**config.mk**
```make
export PLATFORM = asap7
export DESIGN_NAME = reg_bank
export DESIGN_NICKNAME = d
export VERILOG_FILES = /design/src/rtl/reg_bank.sv
export SDC_FILE = /design/constraint.sdc
export NUM_CORES = 1
export LEC_CHECK = 0
export BUFFER_PORTS_ARGS = -buffer_cell BUFx4_ASAP7_75t_R
export CAP_MARGIN = 0
export CORE_ASPECT_RATIO = 0.8
export CORE_MARGIN = 2.5
export CORE_UTILIZATION = 35
export CORNER = BC
export DETAILED_ROUTE_END_ITERATION = 8
export PLACE_DENSITY = 0.6
export SLEW_MARGIN = 10
export SYNTH_ARGS = -nofsm -noshare
export SYNTH_HDL_FRONTEND = slang
export SYNTH_SLANG_ARGS = --single-unit
```
**constraint.sdc**
```tcl
# times in ps, capacitances in fF
create_clock -name clk -period 175 [get_ports clk]
set_input_delay 8.75 -clock clk [delete_from_list [all_inputs] [get_ports clk]]
set_output_delay 8.75 -clock clk [all_outputs]
set_load 10 [all_outputs]
```
**src/rtl/reg_bank.sv**
```systemverilog
// CPU register file: two combinational read ports, one synchronous write port with
// full/low-half/high-half modes, carry/overflow flags and a one-register-per-cycle clear sweep.
module reg_bank #(
    parameter int DATA_W  = 16,
    parameter int ADDR_W  = 3,
    parameter bit R0_ZERO = 1'b0,
    parameter bit BYPASS  = 1'b1
) (
    input  logic              clk,
    input  logic              rst,
    input  logic              wr_en,
    input  logic [1:0]        wr_mode,
    input  logic [ADDR_W-1:0] wr_addr,
    input  logic [DATA_W-1:0] wr_data,
    input  logic [ADDR_W-1:0] rd_addr_a,
    output logic [DATA_W-1:0] rd_data_a,
    input  logic [ADDR_W-1:0] rd_addr_b,
    output logic [DATA_W-1:0] rd_data_b,
    input  logic              flag_we,
    input  logic              flag_c_in,
    input  logic              flag_v_in,
    output logic              flag_c,
    output logic              flag_v,
    input  logic              clr_start,
    output logic              busy,
    output logic              wr_drop
);

    localparam int NUM_REGS = 2 ** ADDR_W;
    localparam int HALF     = DATA_W / 2;

    localparam logic [1:0] MODE_FULL = 2'b00;
    localparam logic [1:0] MODE_LOW  = 2'b01;
    localparam logic [1:0] MODE_HIGH = 2'b10;
    localparam logic [1:0] MODE_NOP  = 2'b11;

    typedef enum logic {
        ST_IDLE  = 1'b0,
        ST_CLEAR = 1'b1
    } state_t;

    state_t            state_reg, state_next;
    logic [ADDR_W-1:0] cnt_reg, cnt_next;

    logic [DATA_W-1:0] regs [NUM_REGS];
    logic [DATA_W-1:0] stored_word;
    logic [DATA_W-1:0] merge_data;
    logic              wr_accept;
    logic              wr_drop_next;
    logic              wr_to_r0;
    logic [NUM_REGS-1:0] clr_hit;
    logic [NUM_REGS-1:0] wr_hit;

    assign busy = (state_reg == ST_CLEAR);

    // Writes to a hard-wired zero register vanish without being reported as dropped.
    assign wr_to_r0     = R0_ZERO && (wr_addr == '0);
    assign wr_accept    = wr_en && !busy && (wr_mode != MODE_NOP) && !wr_to_r0;
    assign wr_drop_next = wr_en && (busy || (wr_mode == MODE_NOP));

    assign stored_word = regs[wr_addr];

    always_comb begin
        merge_data = stored_word;
        case (wr_mode)
            MODE_FULL: merge_data = wr_data;
            MODE_LOW:  merge_data = {stored_word[DATA_W-1:HALF], wr_data[HALF-1:0]};
            MODE_HIGH: merge_data = {wr_data[HALF-1:0], stored_word[HALF-1:0]};
            default:   merge_data = stored_word;
        endcase
    end

    generate
        for (genvar gi = 0; gi < NUM_REGS; gi++) begin : g_hit
            assign clr_hit[gi] = busy && (cnt_reg == ADDR_W'(gi));
            assign wr_hit[gi]  = wr_accept && (wr_addr == ADDR_W'(gi));
        end
    endgenerate

    always_ff @(posedge clk) begin
        for (int i = 0; i < NUM_REGS; i++) begin
            if (rst || clr_hit[i]) begin
                regs[i] <= '0;
            end else if (wr_hit[i]) begin
                regs[i] <= merge_data;
            end
        end
    end

    always_comb begin
        rd_data_a = regs[rd_addr_a];
        if (BYPASS && wr_accept && (wr_addr == rd_addr_a)) begin
            rd_data_a = merge_data;
        end
        if (R0_ZERO && (rd_addr_a == '0)) begin
            rd_data_a = '0;
        end
    end

    always_comb begin
        rd_data_b = regs[rd_addr_b];
        if (BYPASS && wr_accept && (wr_addr == rd_addr_b)) begin
            rd_data_b = merge_data;
        end
        if (R0_ZERO && (rd_addr_b == '0)) begin
            rd_data_b = '0;
        end
    end

    // Flags follow the ALU regardless of the sweep; only reset clears them.
    always_ff @(posedge clk) begin
        if (rst) begin
            flag_c  <= 1'b0;
            flag_v  <= 1'b0;
            wr_drop <= 1'b0;
        end else begin
            wr_drop <= wr_drop_next;
            if (flag_we) begin
                flag_c <= flag_c_in;
                flag_v <= flag_v_in;
            end
        end
    end

    always_ff @(posedge clk) begin
        if (rst) begin
            state_reg <= ST_IDLE;
            cnt_reg   <= '0;
        end else begin
            state_reg <= state_next;
            cnt_reg   <= cnt_next;
        end
    end

    always_comb begin
        state_next = state_reg;
        cnt_next   = cnt_reg;
        case (state_reg)
            ST_IDLE: begin
                if (clr_start) begin
                    state_next = ST_CLEAR;
                    cnt_next   = '0;
                end
            end
            ST_CLEAR: begin
                cnt_next = cnt_reg + 1'b1;
                if (cnt_reg == ADDR_W'(NUM_REGS - 1)) begin
                    state_next = ST_IDLE;
                end
            end
            default: begin
                state_next = ST_IDLE;
                cnt_next   = '0;
            end
        endcase
    end

endmodule
```
-- Yosys cells after proc, flatten, opt, wreduce, memory -nomap -nowiden
Memory sizes are Yosys's and may differ from the RTL's.
Index checks and enable logic that the tools add are counted.
- RAM bits: 128
- register bits: 7
- word-level logic and storage cells: 127
- memories: 1
- equal/unequal tests: 21
- mux-type cells: 56
- bitwise operators: 9
- add/subtract/negate cells: 1
- reductions and logical operators: 34
- memory list (name ; words ; bits a word ; read ports ; clocked after Yosys merged registers in ; wr ports ; line ; RTL):
    regs ; 8 ; 16 ; 3 ; 0 ; 8 ; 45 ; logic [DATA_W-1:0] regs [NUM_REGS];
- operator list (operator ; count):
    two-way mux 16 bit ; 10
    one-hot mux 16 bit (3 select lines) ; 1
    two-way mux 1 bit ; 42
    equality test 3 bit, second input constant ; 8
    logical AND 1 bit ; 21
    equality test 3 x 2 -> 1 bit, second input constant ; 4
    logical OR 1 bit ; 9
    bitwise OR 1 bit ; 8
    equality test 3 x 1 -> 1 bit, second input constant ; 2
    equality test 3 bit ; 2
    logical NOT 3 bit ; 2
    one-hot mux 3 bit (2 select lines) ; 1
    equality test 2 bit, second input constant ; 2
    != test 2 bit, second input constant ; 2
    adder 3 x 1 -> 3 bit, second input constant ; 1
    two-way mux 3 bit ; 1
    equality test 2 x 1 -> 1 bit, second input constant ; 1
    logical NOT 2 bit ; 1
    one-hot mux 1 bit (2 select lines) ; 1
    logical NOT 1 bit ; 1
    NOT 1 bit ; 1

-- Longest topological paths before layout
Gate-level depths: netlist of run 1.
- word-level depth: 8
- mapped depth: 7
- gate-level depth less buffers: 5

-- Least setup slack after synthesis of run 1
OpenSTA, ideal clock, no wires.
- path kind: register to register
- from: reg state_reg (netlist: busy)
- to: mem regs[3][1]
- stages on the path, launching flop included: 8
- data arrival time: 175.2 ps
- data required time: 159.6 ps
- library setup time: 15.4 ps
- slack: -15.6 ps
- path through: DFFHQNx1 BUFx3 INVx2 AND2x4 AO221x1 BUFx3 INVx2 AO32x1
- RTL lines (item ; line ; RTL):
    start, declared ; 42 ; state_t state_reg, state_next;
    start signal, assigned ; 130 ; state_reg <= state_next;
    end, declared ; 45 ;

-- Final worst setup path of run 1
- from: reg state_reg (netlist: busy)
- to: out rd_data_a[9]
- longest elaborated chain between the ends: 5
- RTL lines (item ; line ; RTL):
    logical NOT 1 bit ; 58 ; assign wr_accept = wr_en && !busy && (wr_mode != MODE_NOP) && !wr_to_r0;
    logical AND 1 bit (2 in a row) ; 58 ;
    logical AND 1 bit ; 92 ; if (BYPASS && wr_accept && (wr_addr == rd_addr_a)) begin
    two-way mux 16 bit ; 92 ;
    end, declared ; 16 ; output logic [DATA_W-1:0] rd_data_a,
No other way between the ends.

==> results of run 1 <==
[kinds of logic after synthesis]
group           Yosys count  share of synthesized area, %
simple gates            381                          24.3
xor+xnor                  6                         0.684
flops                   135                          28.0
compound gates          418                          37.3
buf+inv                 224                          9.68
[per-stage QoR]
stage | std cells | hold slack (ps) | utilization (%)
global placement | 1441 | 31.7 | 41.2
global route | 1517 | 0.715 | 45.3
detailed placement | 1441 | 32.0 | 41.2
floorplan | 1164 | 19.8 | -
CTS | 1512 | 0.420 | 45.1
finish | 1517 | 2.67 | 45.3
[cell usage after synthesis]
master	instances	area (um2)
AND2x2	57	4.99
AND2x4	3	0.437
AND3x1	30	2.62
AND4x2	2	0.233
AO21x1	29	2.54
AO21x2	3	0.306
AO221x1	14	2.04
AO22x1	14	1.84
AO22x2	41	5.98
AO31x2	13	3.03
AO32x1	24	2.80
AOI21x1	39	4.55
BUFx12f	1	0.262
BUFx2	51	3.72
BUFx3	22	1.92
BUFx4f	2	0.233
BUFx6f	8	1.17
DFFHQNx1	135	39.4
INVx1	131	5.73
INVx2	6	0.350
INVx3	3	0.219
NAND2x1	173	15.1
NAND3x1	2	0.321
NOR2x1	21	1.84
OA211x2	156	18.2
OA21x2	24	2.45
OAI21x1	5	0.583
OAI22x1	56	8.16
OR2x2	12	1.05
OR3x1	53	4.64
OR4x1	23	2.35
OR5x1	5	0.583
XOR2x2	6	0.962
[worst max-delay path: cells and delay by family, from the launching register on]
family	cells	cell delay, ps
AOI/OAI and AO/OA	2	22
buffers and inverters	2	51
DFF	1	44
and+or+nand+nor	3	50
[power by group through the flow]
stage / Sequential (W) / Clock [W] / Combinational, W
finish: 0.00121 / 0.00179 / 0.00102
CTS: 0.00121 / 0.00179 / 0.00101
floorplan: 0.00124 / 0 / 0.000669
detailed placement: 0.00124 / 0 / 0.000929
global route: 0.00121 / 0.00184 / 0.00105
global placement: 0.00124 / 0 / 0.000927
[layer usage]
metal | GRT usage (%) | routed length (um)
M2 | 20.7 | 1820
M5 | 1.60 | 108
M6 | 0 | 0
M4 | 3.95 | 714
M3 | 15.9 | 2080
M7 | 0 | 0
[cell type report]
type | count | area [um2]
timing repair inverter | 7 | 0.525
tap | 130 | 3.79
fill | 1866 | 215
clock inverter | 9 | 1.11
sequential | 135 | 39.4
multi-input combinational | 809 | 90.6
inverter | 140 | 6.47
clock buffer | 23 | 6.84
timing repair buffer | 264 | 29.1
[worst paths after layout]
| check | start | end | slack, ps | cells past startpoint |
|---|---|---|---|---|
| worst min-delay path | wr_data[1] | regs[7][1]$_SDFFCE_PN0P_ | 3 | 4 |
| worst max-delay path | busy$_SDFF_PP0_ | rd_data_a[9] | -75 | 7 |
| worst max register to register | busy$_SDFF_PP0_ | regs[2][15]$_SDFFCE_PN0P_ | -31 | 7 |
| worst min register to register | regs[4][13]$_SDFFCE_PN0P_ | regs[4][13]$_SDFFCE_PN0P_ | 36 | 1 |
[timing repair]
item,CTS,global route
hold endpoints to repair,28,0
gates resized for setup,135,19
setup endpoints to repair,159,162
setup buffers,13,3
hold buffers,16,0
gates cloned,13,3
pin swaps,107,50
==> impl_results.md, run 1 <==
* RSZ-0062 raised after global routing: true
* Avg WL per Cell at 3.11 um
* DRT antenna net count at 0
* DRC violations left at 0
* Die width at 27.4 um
* Area delta synth->final at 26.4%
* PD cells at 22,600 mW/mm2
* Starting density of the core at 35.8%
* Peak VDD IR at 9090 uV
* Global route overflow at 0
* Syn Area/Cell at 0.121 um2
* Netlist cell types at 33
* Most Frequent Cell on Critical Path: AOI21x1
* Worst EP arrival at 241 ps
* Root Buffer: BUFx8
* Final Cycle Share at 143%
* YS warnings at 1
* IO Port Bufs at 69
* DRT Wirelength at 4720 um
* Worst-path maximum fanout at 6
* Most frequent cells in the layout: 168 x NAND2x1, 156 x OA211x2, 135 x DFFHQNx1
* Area after DPL at 162 um2
* Design area at 178 um2
* Total GRT Usage at 8.65%
* Core area at 392 um2
* Dpl hpwl at 3290 um
* CP max-delay cell: DFFHQNx1
* Slew headroom at 81.0%
* Measured slew at the worst slew-check pin at 60.9 ps
* Clock tree buffer depth at 2
* Clock Skew at 14.2 ps
* Most common cell after layout, fill and taps aside: NAND2x1
* Clock network fraction of total power at 44.5%
* Gpl congestion at 0.580
* First DRT Iteration DRCs at 353
* CP Capture Type: output pin
* Final setup fails at 161
* Post-Syn Area at 141 um2
* Flop pwr share at 30.1%
* Largest net degree at the start of global routing at 28
* Clock-pin slew on the worst setup and hold paths at 12 ps
* Via count at 12,733
* I/O pins at 70
* Seq/Total Area, Yosys at 28.0%
* H-Tree Depth at 4
* Status: finished, violations left
* Hold Fails Final Rpt at 0
* Layout cell share with drive strength beyond 1 at 48.3%
* Slowest Stage Delay on Critical Path at 44 ps
* Leak Pwr at 129 nW
* Critical setup path kind: flip-flop to output pin
* Post-route setup TNS at -5129 ps
* Diode count at 0
* Power Total at 0.00402 W
* Skew-Pair Late Insertion Delay at 67 ps
* Clock Sinks at 135
* Vias in the first global route at 10,640
* Number of synthesized register bits at 135
* Switch share at 30.1%
* Final Slew Violations at 0
* Die area at 628 um2
* First-pass GRT wire length at 6640 um
* Setup WS post-layout at -74.7 ps
* Place WS at -23.8 ps
* Worst path cell trace: NAND2x2, OR2x6, NOR2x2, BUFx3, AOI21x1, AOI21x1, BUFx4
* DR pass1 iterations at 4
* Failing checks: negative setup slack
* TritonCTS clock tree: done
* Mean number of vias per cell at 8.39
* Nets at 1,408
* P_sw at 0.00121 W
* Max FFs per register at 128
* Gate power share at 25.4%
* CP startpoint kind: flip-flop
* Internal power at 0.00281 W
* Crit path time final at 250 ps
* Syn_nets at 1,198
* CTS Buf Count at 17
* Row cnt at 65
* Max-Cap Viols at 0
* Worst path required time at 166 ps
* Worst hold path class: input port to flip-flop
* Die height at 22.9 um
* Max Clock Freq at 4010 MHz
* Synth Instances at 1,164
No activity file was read; power rests on OpenSTA's default activity.
==> run 2: changes to the inputs <==
Settings changed: ABC_AREA set to 1.
==> impl_results.md, run 2 <==
* Placed cells at 1,623 (+13%)
* Max-Cap Viols at 0 (unchanged)
* DR pass1 iterations at 4 (unchanged)
* Hold Fails Final Rpt at 0 (unchanged)
* Syn_nets at 1,367 (+14%)
* Non-Filler Instances at 1,699 (+12%)
* Post-Syn Area at 157 um2 (+12%)
* DRT Wirelength at 5220 um (+11%)
* Most common cell in the netlist: OAI21x1
* Final Slew Violations at 0 (unchanged)
* Row cnt at 69 (+6.2%)
* DRT antenna net count at 0 (unchanged)
* Clock-pin slew on the worst setup and hold paths at 10 ps (-2 ps)
* Layout cell share with drive strength beyond 1 at 37.0% (-11 points)
* Clock Sinks at 135 (unchanged)
* Top cells by area, synth: DFFHQNx1 25%, OAI21x1 24%, NAND2x1 11%
* Area delta synth->final at 25.2%
* Vias in the first global route at 11,492 (+8.0%)
* Worst path required time at 166 ps (about the same)
* H-Tree Depth at 4 (unchanged)
* Largest area contributor in the netlist: DFFHQNx1
* R2R depth at 9 (+2)
* Final setup fails at 160 (-0.62%)
* I/O pins at 70 (unchanged)
* Via count at 13,557 (+6.5%)
* First-pass GRT wire length at 7440 um (+12%)
* RSZ-0062 raised after global routing: true
* Number of synthesized register bits at 135 (unchanged)
* Synth Instances at 1,333 (+15%)
* Most frequent cells in the layout: 321 x OAI21x1, 172 x NAND2x1, 155 x OA21x2
* Hold depth at 4 (unchanged)
* Global route overflow at 0 (unchanged)
* Total GRT Usage at 8.96% (+0.31 points)
* Setup WS post-layout at -69.4 ps (+5.32 ps)
* Leak Pwr at 141 nW (+9.2%)
* Max Clock Freq at 4090 MHz (+2.2%)
* Netlist cell types at 29 (-12%)
* Final Cycle Share at 140% (-3.0 points)
* Die width at 28.7 um (+4.7%)
* Root Buffer: BUFx8
* Dpl hpwl at 3960 um (+20%)
* YS warnings at 1 (unchanged)
* Worst EP arrival at 236 ps (-5 ps)
* DRC violations left at 0 (unchanged)
* IO Port Bufs at 69 (unchanged)
* Design area at 197 um2 (+11%)
* Async SR Flop Fraction at 0% (unchanged)
* Clock Skew at 6.23 ps (-7.95 ps)
* Syn Area/Cell at 0.118 um2 (-2.3%)
* Peak VDD IR at 10,700 uV (+18%)
* Starting density of the core at 35.7% (-0.14 points)
* CP Capture Type: output pin
* Crit path time final at 244 ps (-5.32 ps)
* Nets at 1,582 (+12%)
* Max FFs per register at 128 (unchanged)
* Slew headroom at 74.0% (-6.9 points)
* Critical setup path kind: flip-flop to output pin
* Core area at 441 um2 (+12%)
* Seq/Total Area, Yosys at 25.0% (-3.0 points)
* Worst-path maximum fanout at 7 (+1)
* Failing checks: negative setup slack
* Diode count at 0 (unchanged)
* Skew-Pair Late Insertion Delay at 62 ps (-5 ps)
* TritonCTS clock tree: done
* Avg WL per Cell at 3.07 um (-1.2%)
* Largest net degree at the start of global routing at 36 (+29%)
* CTS Buf Count at 17 (unchanged)
* Most common cell after layout, fill and taps aside: OAI21x1
* Top cell type's share of synthesized area at 25.0% (-3.0 points)
* Gpl congestion at 0.614 (+5.8%)
* Die height at 24.0 um (+4.5%)
* Worst hold path class: input port to flip-flop
* Measured slew at the worst slew-check pin at 83.1 ps (+22.1 ps)
* Status: finished, violations left
* Area after DPL at 180 um2 (+11%)
* Clock tree buffer depth at 2 (unchanged)
* Prevailing post-synth register cell: DFFHQNx1
* Die area at 688 um2 (+9.4%)
* Mean number of vias per cell at 7.98 (-4.9%)
* CP startpoint kind: flip-flop
* Worst hold margin at 5.01 ps (+2.34 ps)
* PD cells at 21,300 mW/mm2 (-5.7%)
* First DRT Iteration DRCs at 210 (-41%)
* Synth top cells by count: 321 x OAI21x1, 194 x NAND2x1, 155 x OA21x2
## run 2: changes by cell type after synthesis, sizes merged, moves of 27 or more
cell   before  now
AND3       30    3
AO22       55    8
AOI21      39  130
OR3        53    0
BUF        84  116
AND2       60    9
NAND2     173  207
OAI21       5  321
OA21       24  155
OAI22      56    1
OA211     156    1
## run 2: cell families (layout without fill, tap and decap cells)
group           Yosys count  after routing  share of synthesized area (%)
compound gates          639            639                           46.2
xor+xnor                  6              6                          0.612
buf+inv                 268            496                           10.9
flops                   135            135                           25.0
simple gates            285            285                           17.2
## run 2: metal layers
layer	vias up	GRT usage, %	share of wire (%)	wire [um]
M7	-	0	0	0
M6	0	0	0.057	3
M5	6	0.977	1.2	64
M4	80	4.90	17	896
M3	1142	15.9	43	2240
M2	7457	22.0	39	2020
M1	4872	-	-	-
## run 2: stage by stage
stage / utilization (%) / setup WS [ps] / power (W) / setup TNS, ps
floorplan: - / -15.1 / 0.00194 / -1273
detailed placement: 40.9 / -15.6 / 0.00221 / -1611
global placement: 40.9 / -15.3 / 0.00221 / -1513
CTS: 44.6 / -70.5 / 0.00420 / -3612
finish: 44.7 / -69.4 / 0.00420 / -4301
global route: 44.7 / -76.2 / 0.00428 / -4958
## run 2: layout make-up
class / instances / area [um2]
Clock buffer: 25 / 7.71
Multi-Input combinational cell: 930 / 102
Sequential cell: 135 / 39.4
Clock inverter: 7 / 0.948
Tap cell: 138 / 4.02
Inverter: 152 / 6.93
Timing Repair Buffer: 312 / 35.6
Fill cell: 2084 / 244
## run 2: power by group
group / switching, W / internal, W / total (W)
clock network: 0.000634 / 0.00130 / 0.00194
registers: 0.00000766 / 0.00119 / 0.00120
logic: 0.000644 / 0.000421 / 0.00107
total: 0.00129 / 0.00292 / 0.00420
## run 2: worst max-delay path: stages (launching register included)
cell and delay (ps):
DFFHQNx2 41, OA21x2 18, NAND2x2 13, INVx3 10
NAND2x2 22, BUFx6f 21, BUFx6f 15, OAI21x1 8
BUFx6f 19
## run 2: path summary, 6_finish.rpt
kind	endpoint	slack, ps	startpoint
max	rd_data_b[15]	-69	busy$_SDFF_PP0_
min reg2reg	regs[4][11]$_SDFFCE_PN0P_	51	regs[4][11]$_SDFFCE_PN0P_
max reg2reg	regs[5][11]$_SDFFCE_PN0P_	-26	busy$_SDFF_PP0_
min	regs[7][10]$_SDFFCE_PN0P_	5	wr_data[2]
## run 2: timing repair
item	in CTS	in global routing
pin swaps	132	12
hold buffers	20	0
setup buffers	16	4
setup endpoints to repair	160	161
hold endpoints to repair	6	0
gates cloned	4	2
resized for setup	134	9
